===== config.mk =====
export PLATFORM = ihp-sg13g2
export DESIGN_NAME = hdr_pair_sequencer
export DESIGN_NICKNAME = d
export VERILOG_FILES = /design/src/rtl/hdr_pkg.sv /design/src/rtl/hdr_pair_out_reg.sv /design/src/rtl/hdr_pair_sequencer.sv
export SDC_FILE = /design/constraint.sdc
export NUM_CORES = 1
export LEC_CHECK = 0
export BUFFER_PORTS_ARGS = -buffer_cell sg13g2_buf_2
export CAP_MARGIN = 20
export CORE_MARGIN = 18
export CORE_UTILIZATION = 40
export DETAILED_ROUTE_END_ITERATION = 6
export MAX_ROUTING_LAYER = Metal4
export PLACE_DENSITY_LB_ADDON = 0.15
export REMOVE_ABC_BUFFERS = 1
export SYNTH_ARGS = -nofsm -noshare
export SYNTH_HDL_FRONTEND = slang
export SYNTH_SLANG_ARGS = --single-unit

===== constraint.sdc =====
create_clock -name clk -period 3.95 [get_ports clk]
set_input_delay 0.79 -clock clk [delete_from_list [all_inputs] [get_ports clk]]
set_output_delay 0.79 -clock clk [all_outputs]
set_load 0.05 [all_outputs]

===== src/rtl/hdr_pkg.sv =====
// Shared types for the HDR exposure-pair sequencer: FSM states, error causes,
// per-beat control flags and the beat classification rule.
package hdr_pkg;

  typedef enum logic [1:0] {
    ST_IDLE,
    ST_HUNT,
    ST_STREAM,
    ST_ABORT
  } seq_state_e;

  typedef enum logic [2:0] {
    ERR_NONE,
    ERR_SOP_IN_FRAME,
    ERR_EOP_SKEW,
    ERR_EOP_EARLY,
    ERR_EOP_MISSING
  } err_cause_e;

  typedef struct packed {
    logic sop;
    logic eop;
    logic done;
    logic err;
  } beat_ctl_t;

  // Classify one paired beat; at_last means this beat is the frame's final index.
  function automatic err_cause_e classify_beat(
    input logic in_frame,
    input logic sop0,
    input logic sop1,
    input logic eop0,
    input logic eop1,
    input logic at_last
  );
    if (in_frame && (sop0 || sop1)) return ERR_SOP_IN_FRAME;
    if (eop0 != eop1)               return ERR_EOP_SKEW;
    if (eop0 && !at_last)           return ERR_EOP_EARLY;
    if (!eop0 && at_last)           return ERR_EOP_MISSING;
    return ERR_NONE;
  endfunction

endpackage


===== src/rtl/hdr_pair_out_reg.sv =====
// Registered output stage: presents each paired transfer one cycle later,
// with frame_done/frame_err pulses aligned to the beat.
module hdr_pair_out_reg
  import hdr_pkg::*;
#(
  parameter int unsigned DATA_WIDTH = 32
) (
  input  logic                  clk,
  input  logic                  reset_n,
  input  logic                  xfer_i,
  input  beat_ctl_t             ctl_i,
  input  logic [DATA_WIDTH-1:0] data0_i,
  input  logic [DATA_WIDTH-1:0] data1_i,
  output logic                  valid_o,
  output logic                  sop_o,
  output logic                  eop_o,
  output logic [DATA_WIDTH-1:0] data0_o,
  output logic [DATA_WIDTH-1:0] data1_o,
  output logic                  done_o,
  output logic                  err_o
);

  logic                  r_valid;
  beat_ctl_t             r_ctl;
  logic [DATA_WIDTH-1:0] r_data0;
  logic [DATA_WIDTH-1:0] r_data1;

  always_ff @(posedge clk or negedge reset_n) begin
    if (!reset_n) begin
      r_valid <= 1'b0;
      r_ctl   <= '0;
      r_data0 <= '0;
      r_data1 <= '0;
    end else begin
      r_valid <= xfer_i;
      r_ctl   <= xfer_i ? ctl_i : '0;
      if (xfer_i) begin
        r_data0 <= data0_i;
        r_data1 <= data1_i;
      end
    end
  end

  assign valid_o = r_valid;
  assign sop_o   = r_ctl.sop;
  assign eop_o   = r_ctl.eop;
  assign done_o  = r_ctl.done;
  assign err_o   = r_ctl.err;
  assign data0_o = r_data0;
  assign data1_o = r_data1;

endmodule


===== src/rtl/hdr_pair_sequencer.sv =====
// Aligns two exposure streams frame-by-frame into lock-step beat pairs for the
// HDR merge, dropping pre-SOP debris and aborting frames with broken framing.
module hdr_pair_sequencer
  import hdr_pkg::*;
#(
  parameter int unsigned DATA_WIDTH   = 32,
  parameter int unsigned FRAME_PIXELS = 2073600
) (
  input  logic                  clk,
  input  logic                  reset_n,
  input  logic                  enable_i,
  input  logic                  err_clr_i,
  input  logic                  asi_snk_0_valid_i,
  input  logic                  asi_snk_0_startofpacket_i,
  input  logic                  asi_snk_0_endofpacket_i,
  input  logic [DATA_WIDTH-1:0] asi_snk_0_data_i,
  output logic                  asi_snk_0_ready_o,
  input  logic                  asi_snk_1_valid_i,
  input  logic                  asi_snk_1_startofpacket_i,
  input  logic                  asi_snk_1_endofpacket_i,
  input  logic [DATA_WIDTH-1:0] asi_snk_1_data_i,
  output logic                  asi_snk_1_ready_o,
  output logic                  aso_src_valid_o,
  output logic                  aso_src_startofpacket_o,
  output logic                  aso_src_endofpacket_o,
  output logic [DATA_WIDTH-1:0] aso_src_data0_o,
  output logic [DATA_WIDTH-1:0] aso_src_data1_o,
  output logic                  frame_done_o,
  output logic                  frame_err_o,
  output logic                  err_sticky_o
);

  localparam int unsigned      CNT_W    = $clog2(FRAME_PIXELS);
  localparam logic [CNT_W-1:0] LAST_IDX = CNT_W'(FRAME_PIXELS - 1);

  seq_state_e       r_state;
  seq_state_e       w_state_nxt;
  logic [CNT_W-1:0] r_cnt;
  logic [CNT_W-1:0] w_cnt_nxt;
  logic [CNT_W-1:0] w_idx;
  logic             r_err_sticky;
  logic             w_rdy0;
  logic             w_rdy1;
  logic             w_xfer;
  logic             w_both_sop;
  logic             w_both_valid;
  logic             w_at_last;
  err_cause_e       w_cause;
  beat_ctl_t        w_ctl;

  assign w_both_valid = asi_snk_0_valid_i & asi_snk_1_valid_i;
  assign w_both_sop   = w_both_valid & asi_snk_0_startofpacket_i & asi_snk_1_startofpacket_i;
  // The SOP pair taken in HUNT is beat 0; in STREAM the counter is the beat index.
  assign w_idx        = (r_state == ST_STREAM) ? r_cnt : '0;
  assign w_at_last    = (w_idx == LAST_IDX);
  assign w_cause      = classify_beat(r_state == ST_STREAM,
                                      asi_snk_0_startofpacket_i, asi_snk_1_startofpacket_i,
                                      asi_snk_0_endofpacket_i, asi_snk_1_endofpacket_i,
                                      w_at_last);

  // Next-state, ready and per-beat control decode.
  always_comb begin
    w_state_nxt = r_state;
    w_cnt_nxt   = r_cnt;
    w_rdy0      = 1'b0;
    w_rdy1      = 1'b0;
    w_xfer      = 1'b0;
    w_ctl       = '0;
    case (r_state)
      ST_IDLE: begin
        if (enable_i) w_state_nxt = ST_HUNT;
      end
      ST_HUNT: begin
        if (!enable_i) begin
          w_state_nxt = ST_IDLE;
        end else if (w_both_sop) begin
          w_rdy0 = 1'b1;
          w_rdy1 = 1'b1;
          w_xfer = 1'b1;
        end else begin
          w_rdy0 = asi_snk_0_valid_i & ~asi_snk_0_startofpacket_i;
          w_rdy1 = asi_snk_1_valid_i & ~asi_snk_1_startofpacket_i;
        end
      end
      ST_STREAM: begin
        w_rdy0 = w_both_valid;
        w_rdy1 = w_both_valid;
        w_xfer = w_both_valid;
      end
      ST_ABORT: begin
        w_state_nxt = ST_HUNT;
      end
      default: w_state_nxt = ST_IDLE;
    endcase

    if (w_xfer) begin
      w_ctl.sop = (r_state == ST_HUNT);
      if (w_cause != ERR_NONE) begin
        w_ctl.eop   = 1'b1;
        w_ctl.err   = 1'b1;
        w_cnt_nxt   = '0;
        w_state_nxt = ST_ABORT;
      end else if (w_at_last) begin
        w_ctl.eop   = 1'b1;
        w_ctl.done  = 1'b1;
        w_cnt_nxt   = '0;
        w_state_nxt = enable_i ? ST_HUNT : ST_IDLE;
      end else begin
        w_cnt_nxt   = w_idx + CNT_W'(1);
        w_state_nxt = ST_STREAM;
      end
    end
  end

  always_ff @(posedge clk or negedge reset_n) begin
    if (!reset_n) begin
      r_state      <= ST_IDLE;
      r_cnt        <= '0;
      r_err_sticky <= 1'b0;
    end else begin
      r_state <= w_state_nxt;
      r_cnt   <= w_cnt_nxt;
      // A new error in the same cycle as a clear wins.
      if (w_ctl.err)      r_err_sticky <= 1'b1;
      else if (err_clr_i) r_err_sticky <= 1'b0;
    end
  end

  assign asi_snk_0_ready_o = w_rdy0;
  assign asi_snk_1_ready_o = w_rdy1;
  assign err_sticky_o      = r_err_sticky;

  hdr_pair_out_reg #(
    .DATA_WIDTH(DATA_WIDTH)
  ) u_out_reg (
    .clk     (clk),
    .reset_n (reset_n),
    .xfer_i  (w_xfer),
    .ctl_i   (w_ctl),
    .data0_i (asi_snk_0_data_i),
    .data1_i (asi_snk_1_data_i),
    .valid_o (aso_src_valid_o),
    .sop_o   (aso_src_startofpacket_o),
    .eop_o   (aso_src_endofpacket_o),
    .data0_o (aso_src_data0_o),
    .data1_o (aso_src_data1_o),
    .done_o  (frame_done_o),
    .err_o   (frame_err_o)
  );

endmodule


==> impl_metrics.json, run 1 <==
{
  "outcome": "finished, violations left",
  "violations": "max-fanout violations",
  "grt_max_degree": 17,
  "cp_num_cells": 7,
  "grt_pass1_wl_mm": 22.5,
  "track_usage_pct": 9.26,
  "slew_violations": 0,
  "path_buf_inv": 3,
  "fillers": 988,
  "drt-initial-drc-count": 125,
  "die_h_um": 172,
  "metal4_length_um": 144,
  "ant_nets": 0,
  "vias": 3051,
  "worstPathRequired_ps": 3160,
  "reg2reg_to": "u_out_reg.data1_o[30]$_DFFE_PN0P_",
  "regArea_um2": 4560,
  "cp-startpoint": "enable_i",
  "clk_latency_ps": 330,
  "total_power_uw": 2800,
  "syn_to_final_growth_pct": 25.1,
  "critPathMaxFanout": 5,
  "syn_inst": 329,
  "power_leakage_uw": 0.599,
  "utilization_pct": 51.5,
  "hold_buffers": 0,
  "cap_violations": 0,
  "slowest_stage": "nor2_1",
  "initial_core_util_pct": 41.2,
  "globalplace.congestion": 0.593,
  "reg2reg_from": "r_state[1]$_DFFE_PN0P_",
  "fin_crit_sh_pct": 60.0,
  "cp-end-kind": "output port",
  "setup_slack_ps": 1580,
  "dr_wl_metal3_mm": 6.77,
  "setup_violations": 0,
  "start_kind": "input port",
  "cp-endpoint": "asi_snk_1_ready_o",
  "n_tap_cell": 0,
  "drv_fanout": 1,
  "dr.pass1.iters": 4,
  "portBuffers": 145,
  "yosys_warnings": 1,
  "rrSetupSlack_ps": 1990,
  "die_w_um": 172,
  "cts_root_buffer": "buf_4",
  "path_common_cell": "buf_2",
  "nets": 585,
  "worstPathArrival_ps": 1580,
  "synth-seq-cells": 93,
  "seq_area_frac_synth_pct": 61.8,
  "slew_headroom_pct": 78.6,
  "htree_levels": 4,
  "holdCritPathClass": "register to register",
  "drc": 0,
  "grt_pass1_vias": 3314,
  "max_freq_mhz": 422,
  "diodes": 0,
  "cts_setup_buffers": 0,
  "multi_input_area_um2": 2680,
  "setup_tns_ps": 0,
  "finClkSkew_ps": 3.10,
  "syn-cell-area_um2": 7370,
  "irDropWorstVdd_v": 0.00245,
  "r2r_cells": 9,
  "grt.overflow.total": 0,
  "rsz0062_at_grt": "false",
  "crit_path_max_incr_delay_ps": 210,
  "ios": 146,
  "cts_buffers": 17,
  "dp_hpwl_mm": 11.9,
  "cts_tree": "done",
  "power.density_nw_per_um2": 303,
  "fin_crit_ps": 2370,
  "dp_slack_ps": 1370,
  "vias_per_cell": 5.96,
  "cts_resized": 0,
  "crit_chain": "buf_2 > nand3b_1 > or2_1 > inv_1 > nor2_1 > o21ai_1 > buf_2",
  "wirelength_metal2_mm": 7.98,
  "synth.avg_cell_area_um2": 22.4,
  "antenna_found_initial": 0,
  "clk_pin_slew_worst_paths_ps": 30,
  "routedWlPerCell_um": 29.1,
  "hold_viol": 0,
  "critPathKind": "input port to output port",
  "cp_top_family": "simple AND/OR/NAND/NOR gates",
  "synth.distinct_cells": 26,
  "whs_ps": 299,
  "tightest_slew_ps": 537,
  "design.core.area_um2": 17900,
  "totalWireLength_mm": 14.9,
  "cts_buffer_depth": 2,
  "die_area_um2": 29500,
  "drive_above_1_share_pct": 32.0,
  "rows": 35,
  "clock-sinks": 93
}
cells in the mapped netlist:
cell type	count	area [µm²]
inv_1	7	38.1
a21oi_1	9	81.6
nand4_1	9	98.0
nor3_1	12	109
a21o_1	21	267
nor2b_1	1	9.07
or4_1	2	29.0
a221oi_1	2	29.0
xor2_1	1	14.5
or2_1	2	18.1
nand3_1	11	99.8
nand2_1	21	152
nor2b_2	1	12.7
mux2_1	68	1230
and3_1	3	38.1
nor2_1	13	94.3
a22oi_1	1	10.8
nor4_2	1	21.8
o21ai_1	18	163
nand3b_1	1	12.7
buf_1	12	87.1
and2_1	6	54.4
nand2b_1	6	54.4
buf_2	1	9.07
nor4_1	7	76.2
dfrbpq_1	93	4560
through the flow:
stage	instances	cell area, µm²
global placement	492	8810
global route	512	9220
finish	512	9220
floorplan	316	7270
CTS	512	9220
detailed placement	492	8810
placed cells by master (no fill, tap or decap), drive strengths merged, types with 10 or more instances in the layout:
cell / count
a21o: 21
buf: 193
dfrbpq: 93
inv: 10
mux2: 68
nand2: 21
nand3: 11
nor2: 13
nor3: 12
o21ai: 18
layer usage:
metal   track usage [%]  up-vias  share of wire, %
Metal5                -        -                 0
Metal4                0        0              0.97
Metal3             10.8       38                45
Metal2             16.5     1388                54
Metal1                -     1625                 -
sequential cells by signal, indices dropped and copies added (netlist names), 2 cells and up:
register / count
u_out_reg.data1_o: 32
u_out_reg.data0_o: 32
r_cnt: 21
r_state: 2
kinds of logic (layout without fill, tap and decap cells):
kind of cell    Yosys count  in the layout  synth area share [%]
compound gates           51             51                  7.48
xor+xnor                  1              1                 0.197
buf+inv                  20            203                  1.82
flops                    93             93                  61.8
mux                      68             68                  16.7
simple gates             96             96                  11.9
worst min-delay path, cell delays in order, from the launching register on:
cell and delay [ps]:
dfrbpq_1 180, nand2b_1 50, o21ai_1 40
how the worst min path moves through the flow:
stage                                   from                       end  cells after the start
floorplan               r_cnt[2]$_DFFE_PN0P_      r_cnt[2]$_DFFE_PN0P_                      2
global placement    err_sticky_o$_DFFE_PN0P_  err_sticky_o$_DFFE_PN0P_                      2
detailed placement  err_sticky_o$_DFFE_PN0P_  err_sticky_o$_DFFE_PN0P_                      2
CTS                 err_sticky_o$_DFFE_PN0P_  err_sticky_o$_DFFE_PN0P_                      2
global route        err_sticky_o$_DFFE_PN0P_  err_sticky_o$_DFFE_PN0P_                      2
finish              err_sticky_o$_DFFE_PN0P_  err_sticky_o$_DFFE_PN0P_                      2
final cells by class:
cell class / instances / share of cell area, %
Clock buffer: 17 / 4.25
Clock inverter: 3 / 0.177
Inverter: 7 / 0.413
Multi-Input combinational cell: 216 / 29.1
Sequential cell: 93 / 49.4
Timing Repair Buffer: 176 / 16.7
where the power goes:
group | switching [µW] | internal (µW) | total (µW)
combinational | 430 | 216 | 647
clock | 233 | 307 | 540
sequential | 67.8 | 1540 | 1610
No activity file was read; power rests on OpenSTA's default activity.
==> run 2: changes to the inputs <==
==> constraint.sdc (replaced) <==
create_clock -name clk -period 2.2 [get_ports clk]
set_input_delay 0.44 -clock clk [delete_from_list [all_inputs] [get_ports clk]]
set_output_delay 0.44 -clock clk [all_outputs]
set_load 0.05 [all_outputs]
==> run 2 against run 1 <==
Effect of this change: the run still ends with max-fanout violations unresolved; first-iteration DRC count fell by 10%; via count rose by 2.4%; flip-flop and latch count did not move; non-clock buffer count rose by 9; critical path type is now register to register; critical endpoint is now r_cnt[7]$_DFFE_PN0P_; largest cell class unchanged; largest power group unchanged; highest routed layer unchanged.
==> impl_metrics.json, run 2 (synthesized netlist as in run 1, its figures left out) <==
{
  "grt_max_degree": 17,
  "worstPathRequired_ps": 2420,
  "portBuffers": 145,
  "final_common_cell": "buf_2",
  "design_area_um2": 9320,
  "reg2reg_to": "r_cnt[7]$_DFFE_PN0P_",
  "dr_wl_metal3_mm": 7.04,
  "die_area_um2": 29500,
  "cp-end-kind": "register",
  "tightest_slew_ps": 453,
  "drv_fanout": 1,
  "vias_per_cell": 5.99,
  "diodes": 0,
  "holdCritPathClass": "input port to async pin",
  "cts_tree": "done",
  "fin_crit_sh_pct": 81.2,
  "clock-sinks": 93,
  "grt_pass1_vias": 3364,
  "critPathKind": "register to register",
  "fin_crit_ps": 1790,
  "die_w_um": 172,
  "track_usage_pct": 9.34,
  "hold_viol": 0,
  "worstPathArrival_ps": 2000,
  "ant_nets": 0,
  "die_h_um": 172,
  "power_leakage_uw": 0.598,
  "rrSetupSlack_ps": 410,
  "violations": "max-fanout violations",
  "dpl-instance-area_um2": 8910,
  "cts_setup_buffers": 0,
  "irDropWorstVdd_v": 0.00261,
  "vias": 3123,
  "n_tap_cell": 0,
  "power.density_nw_per_um2": 539,
  "cts_buffers": 17,
  "grt.overflow.total": 0,
  "initial_core_util_pct": 41.2,
  "clk_pin_slew_worst_paths_ps": 30,
  "cp-endpoint": "r_cnt[7]$_DFFE_PN0P_",
  "metal4_length_um": 157,
  "r2r_cells": 8,
  "drc": 0,
  "rsz0062_at_grt": "false",
  "rows": 35,
  "slowest_stage": "mux2_1",
  "crit_path_max_incr_delay_ps": 280,
  "dr.pass1.iters": 4,
  "totalWireLength_mm": 15.1,
  "multi_input_area_um2": 2680,
  "cts_buffer_depth": 2,
  "nets": 594,
  "drt-initial-drc-count": 112,
  "antenna_found_initial": 0,
  "cts_root_buffer": "buf_4",
  "design.core.area_um2": 17900,
  "regArea_um2": 4560,
  "syn_to_final_growth_pct": 26.5,
  "cap_violations": 0,
  "ios": 146,
  "finClkSkew_ps": 5.42,
  "slew_headroom_pct": 81.9,
  "fillers": 972,
  "reg2reg_from": "r_state[1]$_DFFE_PN0P_",
  "utilization_pct": 52.0,
  "dp_hpwl_mm": 12.0,
  "outcome": "finished, violations left",
  "htree_levels": 4,
  "cts_resized": 0,
  "wirelength_metal2_mm": 7.90,
  "start_kind": "register",
  "clk_latency_ps": 330,
  "grt_pass1_wl_mm": 22.4,
  "final_cell_mix": "buf_2 (150), dfrbpq_1 (93), mux2_1 (68)",
  "cp-startpoint": "r_state[1]$_DFFE_PN0P_",
  "crit_chain": "nor2b_2 > buf_1 > nand3_1 > nor4_2 > buf_1 > mux2_1 > a21o_1 > a21o_1",
  "max_freq_mhz": 560,
  "setup_violations": 0,
  "globalplace.congestion": 0.588,
  "routedWlPerCell_um": 29.0,
  "critPathMaxFanout": 8,
  "slew_violations": 0,
  "drive_above_1_share_pct": 32.8,
  "hold_buffers": 0
}
==> run 2: how the worst min path moves through the flow <==
stage / cells after the start / end / slack (ps) / start
after floorplan: 2 / r_cnt[2]$_DFFE_PN0P_ / 280 / r_cnt[2]$_DFFE_PN0P_
after global placement: 2 / r_cnt[2]$_DFFE_PN0P_ / 290 / r_cnt[2]$_DFFE_PN0P_
after detailed placement: 2 / err_sticky_o$_DFFE_PN0P_ / 300 / err_sticky_o$_DFFE_PN0P_
after CTS: 2 / u_out_reg.data0_o[14]$_DFFE_PN0P_ / 280 / asi_snk_0_data_i[14]
after global routing: 2 / u_out_reg.data0_o[14]$_DFFE_PN0P_ / 250 / asi_snk_0_data_i[14]
final: 1 / u_out_reg.data0_o[22]$_DFFE_PN0P_ / 300 / reset_n
==> run 2: power by group <==
part | switching (µW) | internal [µW]
clock network | 417 | 552
registers | 116 | 2770
logic | 776 | 391
total | 1310 | 3710
==> run 2: cell type report <==
type	instances	area share [%]
clock inverter	3	0.175
clock buffer	17	4.20
timing repair buffer	185	17.6
sequential	93	48.9
multi-input combinational	216	28.8
inverter	7	0.409
==> run 2: critical path, delay by kind of cell (launching register included) <==
family | cells | cell delay [ps]
mux | 1 | 280
flops | 1 | 210
compound gates | 2 | 250
simple gates | 3 | 550
buf+inv | 2 | 380
==> run 2: routing by layer <==
layer | vias up | global-route usage (%) | part of all wire, %
Metal2 | 1447 | 16.4 | 52
Metal1 | 1646 | - | -
Metal4 | 0 | 0 | 1.0
Metal5 | - | - | 0
Metal3 | 30 | 11.1 | 47
==> run 2: stage by stage <==
stage	setup TNS (ps)	hold WS (ps)	setup slack [ps]	total power (µW)	cells
final	0	296	413	5020	521
after global routing	0	249	306	5190	521
after CTS	0	278	417	5070	521
after detailed placement	0	299	279	4080	501
after global placement	0	291	360	4080	501
after floorplan	-31580	281	-447	3670	316
==> run 3: changes to the inputs <==
--- a/config.mk
+++ b/config.mk
@@ -5,6 +5,7 @@
 export SDC_FILE = /design/constraint.sdc
 export NUM_CORES = 1
 export LEC_CHECK = 0
+export ABC_AREA = 1
 export BUFFER_PORTS_ARGS = -buffer_cell sg13g2_buf_2
 export CAP_MARGIN = 20
 export CORE_MARGIN = 18
==> constraint.sdc (replaced) <==
create_clock -name clk -period 1.6 [get_ports clk]
set_input_delay 0.32 -clock clk [delete_from_list [all_inputs] [get_ports clk]]
set_output_delay 0.32 -clock clk [all_outputs]
set_load 0.05 [all_outputs]
==> run 3 against run 2 <==
Effect of this change: the flow finishes with violations (max-fanout violations, negative setup slack); largest cell class unchanged; register-to-register slack got worse by 480 ps; first-iteration DRC count is 4.5% lower; sequential share of layout area decreased by 1.7 points; largest power group unchanged; non-clock buffer count is 48 higher; clock-buffer cell count unchanged; critical path depth up 4; routed wire length grew 2.8%; sequential power grew 62%; global-route usage grew 0.41 points; final area grew 3.6%.
==> impl_metrics.json, run 3 <==
{
  "outcome": "finished, violations left",
  "violations": "max-fanout violations, negative setup slack",
  "routedWlPerCell_um": 26.8,
  "worstPathRequired_ps": 1800,
  "synth.avg_cell_area_um2": 21.3,
  "clk_pin_slew_worst_paths_ps": 40,
  "hold_buffers": 0,
  "cts_buffer_depth": 2,
  "cap_violations": 0,
  "die_h_um": 170,
  "die_area_um2": 29000,
  "synth-simple-area-share_pct": 11.1,
  "synth.top_cell.area_share_pct": 63.2,
  "grt_max_degree": 17,
  "slew_headroom_pct": 90.3,
  "rows": 35,
  "power.density_nw_per_um2": 911,
  "globalplace.congestion": 0.592,
  "stdcell_count": 580,
  "yosys.area.top_type": "dfrbpq_1",
  "irDropWorstVdd_v": 0.00669,
  "setup_tns_ps": -594,
  "syn_to_final_growth_pct": 34.1,
  "slowest_stage": "dfrbpq_2",
  "vias_per_cell": 5.49,
  "drt-initial-drc-count": 107,
  "totalWireLength_mm": 15.5,
  "rsz0062_at_grt": "true",
  "drive_above_1_share_pct": 35.3,
  "grt.overflow.total": 0,
  "die_w_um": 170,
  "drc": 0,
  "initial_core_util_pct": 40.7,
  "final_common_cell": "buf_2",
  "synthMuxAreaShare_pct": 16.1,
  "nets": 653,
  "regArea_um2": 4560,
  "multi_input_area_um2": 2430,
  "synth_xor_area_share_pct": 1.01,
  "dp_hpwl_mm": 12.1,
  "htree_levels": 4,
  "synthMostInstantiatedCell": "dfrbpq_1",
  "cts_tree": "done",
  "n_tap_cell": 0,
  "synth.distinct_cells": 21,
  "design_area_um2": 9660,
  "slew_violations": 0,
  "worstPathArrival_ps": 1870,
  "ios": 146,
  "place_inst": 542,
  "cts_buffers": 17,
  "synth_commonest_cells": "dfrbpq_1 (93), mux2_1 (64), nand2_1 (43), inv_1 (31), o21ai_1 (31)",
  "clk_latency_ps": 330,
  "setup_violations": 17,
  "antenna_found_initial": 0,
  "hold_viol": 0,
  "dr.pass1.iters": 4,
  "fin_crit_ps": 1670,
  "setup_slack_ps": -67.5,
  "fin_crit_sh_pct": 104,
  "crit_chain": "inv_4 > nand3_1 > nor3_2 > nand4_1 > nor3_2 > nand4_1 > nor3_2 > buf_1 > nand4_1 > buf_2 > xnor2_1 > o21ai_1",
  "drv_fanout": 1,
  "synth_comb_area_leader": "multiplexers",
  "synth_top_flop_cell": "dfrbpq_1",
  "total_power_uw": 8800,
  "finClkSkew_ps": 6.82,
  "crit_path_max_incr_delay_ps": 190,
  "tightest_slew_ps": 243,
  "fillers": 988,
  "yosys_warnings": 1,
  "dpl-instance-area_um2": 9000,
  "critPathMaxFanout": 3,
  "synth-seq-cells": 93,
  "design.core.area_um2": 17700,
  "cts_root_buffer": "buf_4",
  "syn-cell-area_um2": 7200,
  "synth_area_leaders": "dfrbpq_1 (63%), mux2_1 (16%), nand2_1 (4.3%)",
  "syn_inst": 338,
  "holdCritPathClass": "input port to register",
  "ant_nets": 0,
  "portBuffers": 145,
  "vias": 3185,
  "synth_compound_area_share_pct": 4.98,
  "cp-end-kind": "register",
  "clock-sinks": 93,
  "power_leakage_uw": 0.563,
  "final_cell_mix": "buf_2 (158), dfrbpq_1 (91), buf_1 (67)",
  "grt_pass1_wl_mm": 23.0,
  "seq_area_frac_synth_pct": 63.2,
  "max_freq_mhz": 600,
  "dp_slack_ps": -145,
  "start_kind": "register",
  "track_usage_pct": 9.75,
  "grt_pass1_vias": 3419,
  "diodes": 0,
  "critPathKind": "register to register"
}
## run 3: final timing paths
check	end	cells after the start	slack (ps)	start
worst min-delay path	err_sticky_o$_DFFE_PN0P_	2	140	err_clr_i
worst max-delay path	r_cnt[16]$_DFFE_PN0P_	12	-70	r_state[0]$_DFFE_PN0P_
max in group asynchronous	u_out_reg.data1_o[29]$_DFFE_PN0P_	3	860	reset_n
min in group asynchronous	u_out_reg.data0_o[18]$_DFFE_PN0P_	1	200	reset_n
worst min register to register	err_sticky_o$_DFFE_PN0P_	2	290	err_sticky_o$_DFFE_PN0P_
worst max register to register	r_cnt[16]$_DFFE_PN0P_	12	-70	r_state[0]$_DFFE_PN0P_
## run 3: what timing repair did
| item | in CTS | in global routing |
|---|---|---|
| setup endpoints to repair | 18 | 28 |
| pin swaps | 2 | 9 |
| resized for setup | 10 | 18 |
| setup buffers | 11 | 14 |
| endpoints found under the hold margin | 0 | 0 |
## run 3: area by class of cell
| class | count | area share [%] |
|---|---|---|
| Timing Repair Buffer | 233 | 21.4 |
| Clock inverter | 3 | 0.169 |
| Sequential cell | 93 | 47.2 |
| Clock buffer | 17 | 4.06 |
| Inverter | 32 | 1.95 |
| Multi-Input combinational cell | 202 | 25.2 |
## run 3: through the flow
step	utilization (%)	hold WS, ps
floorplan	-	268
global placement	50.8	279
detailed placement	50.8	283
CTS	53.8	123
global route	54.5	127
finish	54.5	136
## run 3: report_power, final
part           switching [µW]  internal (µW)
sequential                284           4380
combinational            1840            950
clock                     580            759
## run 3: logic make-up (layout without fill, tap and decap cells)
kind of cell,Yosys count,count (layout)
AND/OR/NAND/NOR,94,94
flip-flops,93,93
multiplexers,64,64
buffers and inverters,43,285
AO/OA/AOI/OAI,39,39
XOR/XNOR,5,5
## run 3: critical path, delay by kind of cell, from the launching register on
family | cells | cell delay [ps]
buffers and inverters | 3 | 260
AO/OA/AOI/OAI | 1 | 80
AND/OR/NAND/NOR | 7 | 900
flip-flops | 1 | 190
XOR/XNOR | 1 | 100
## run 3: routing by layer
metal,vias up,global-route usage (%),wire length (µm)
Metal5,-,-,0
Metal4,0,0.0315,188
Metal3,37,11.8,7190
Metal2,1443,16.8,8150
Metal1,1705,-,-
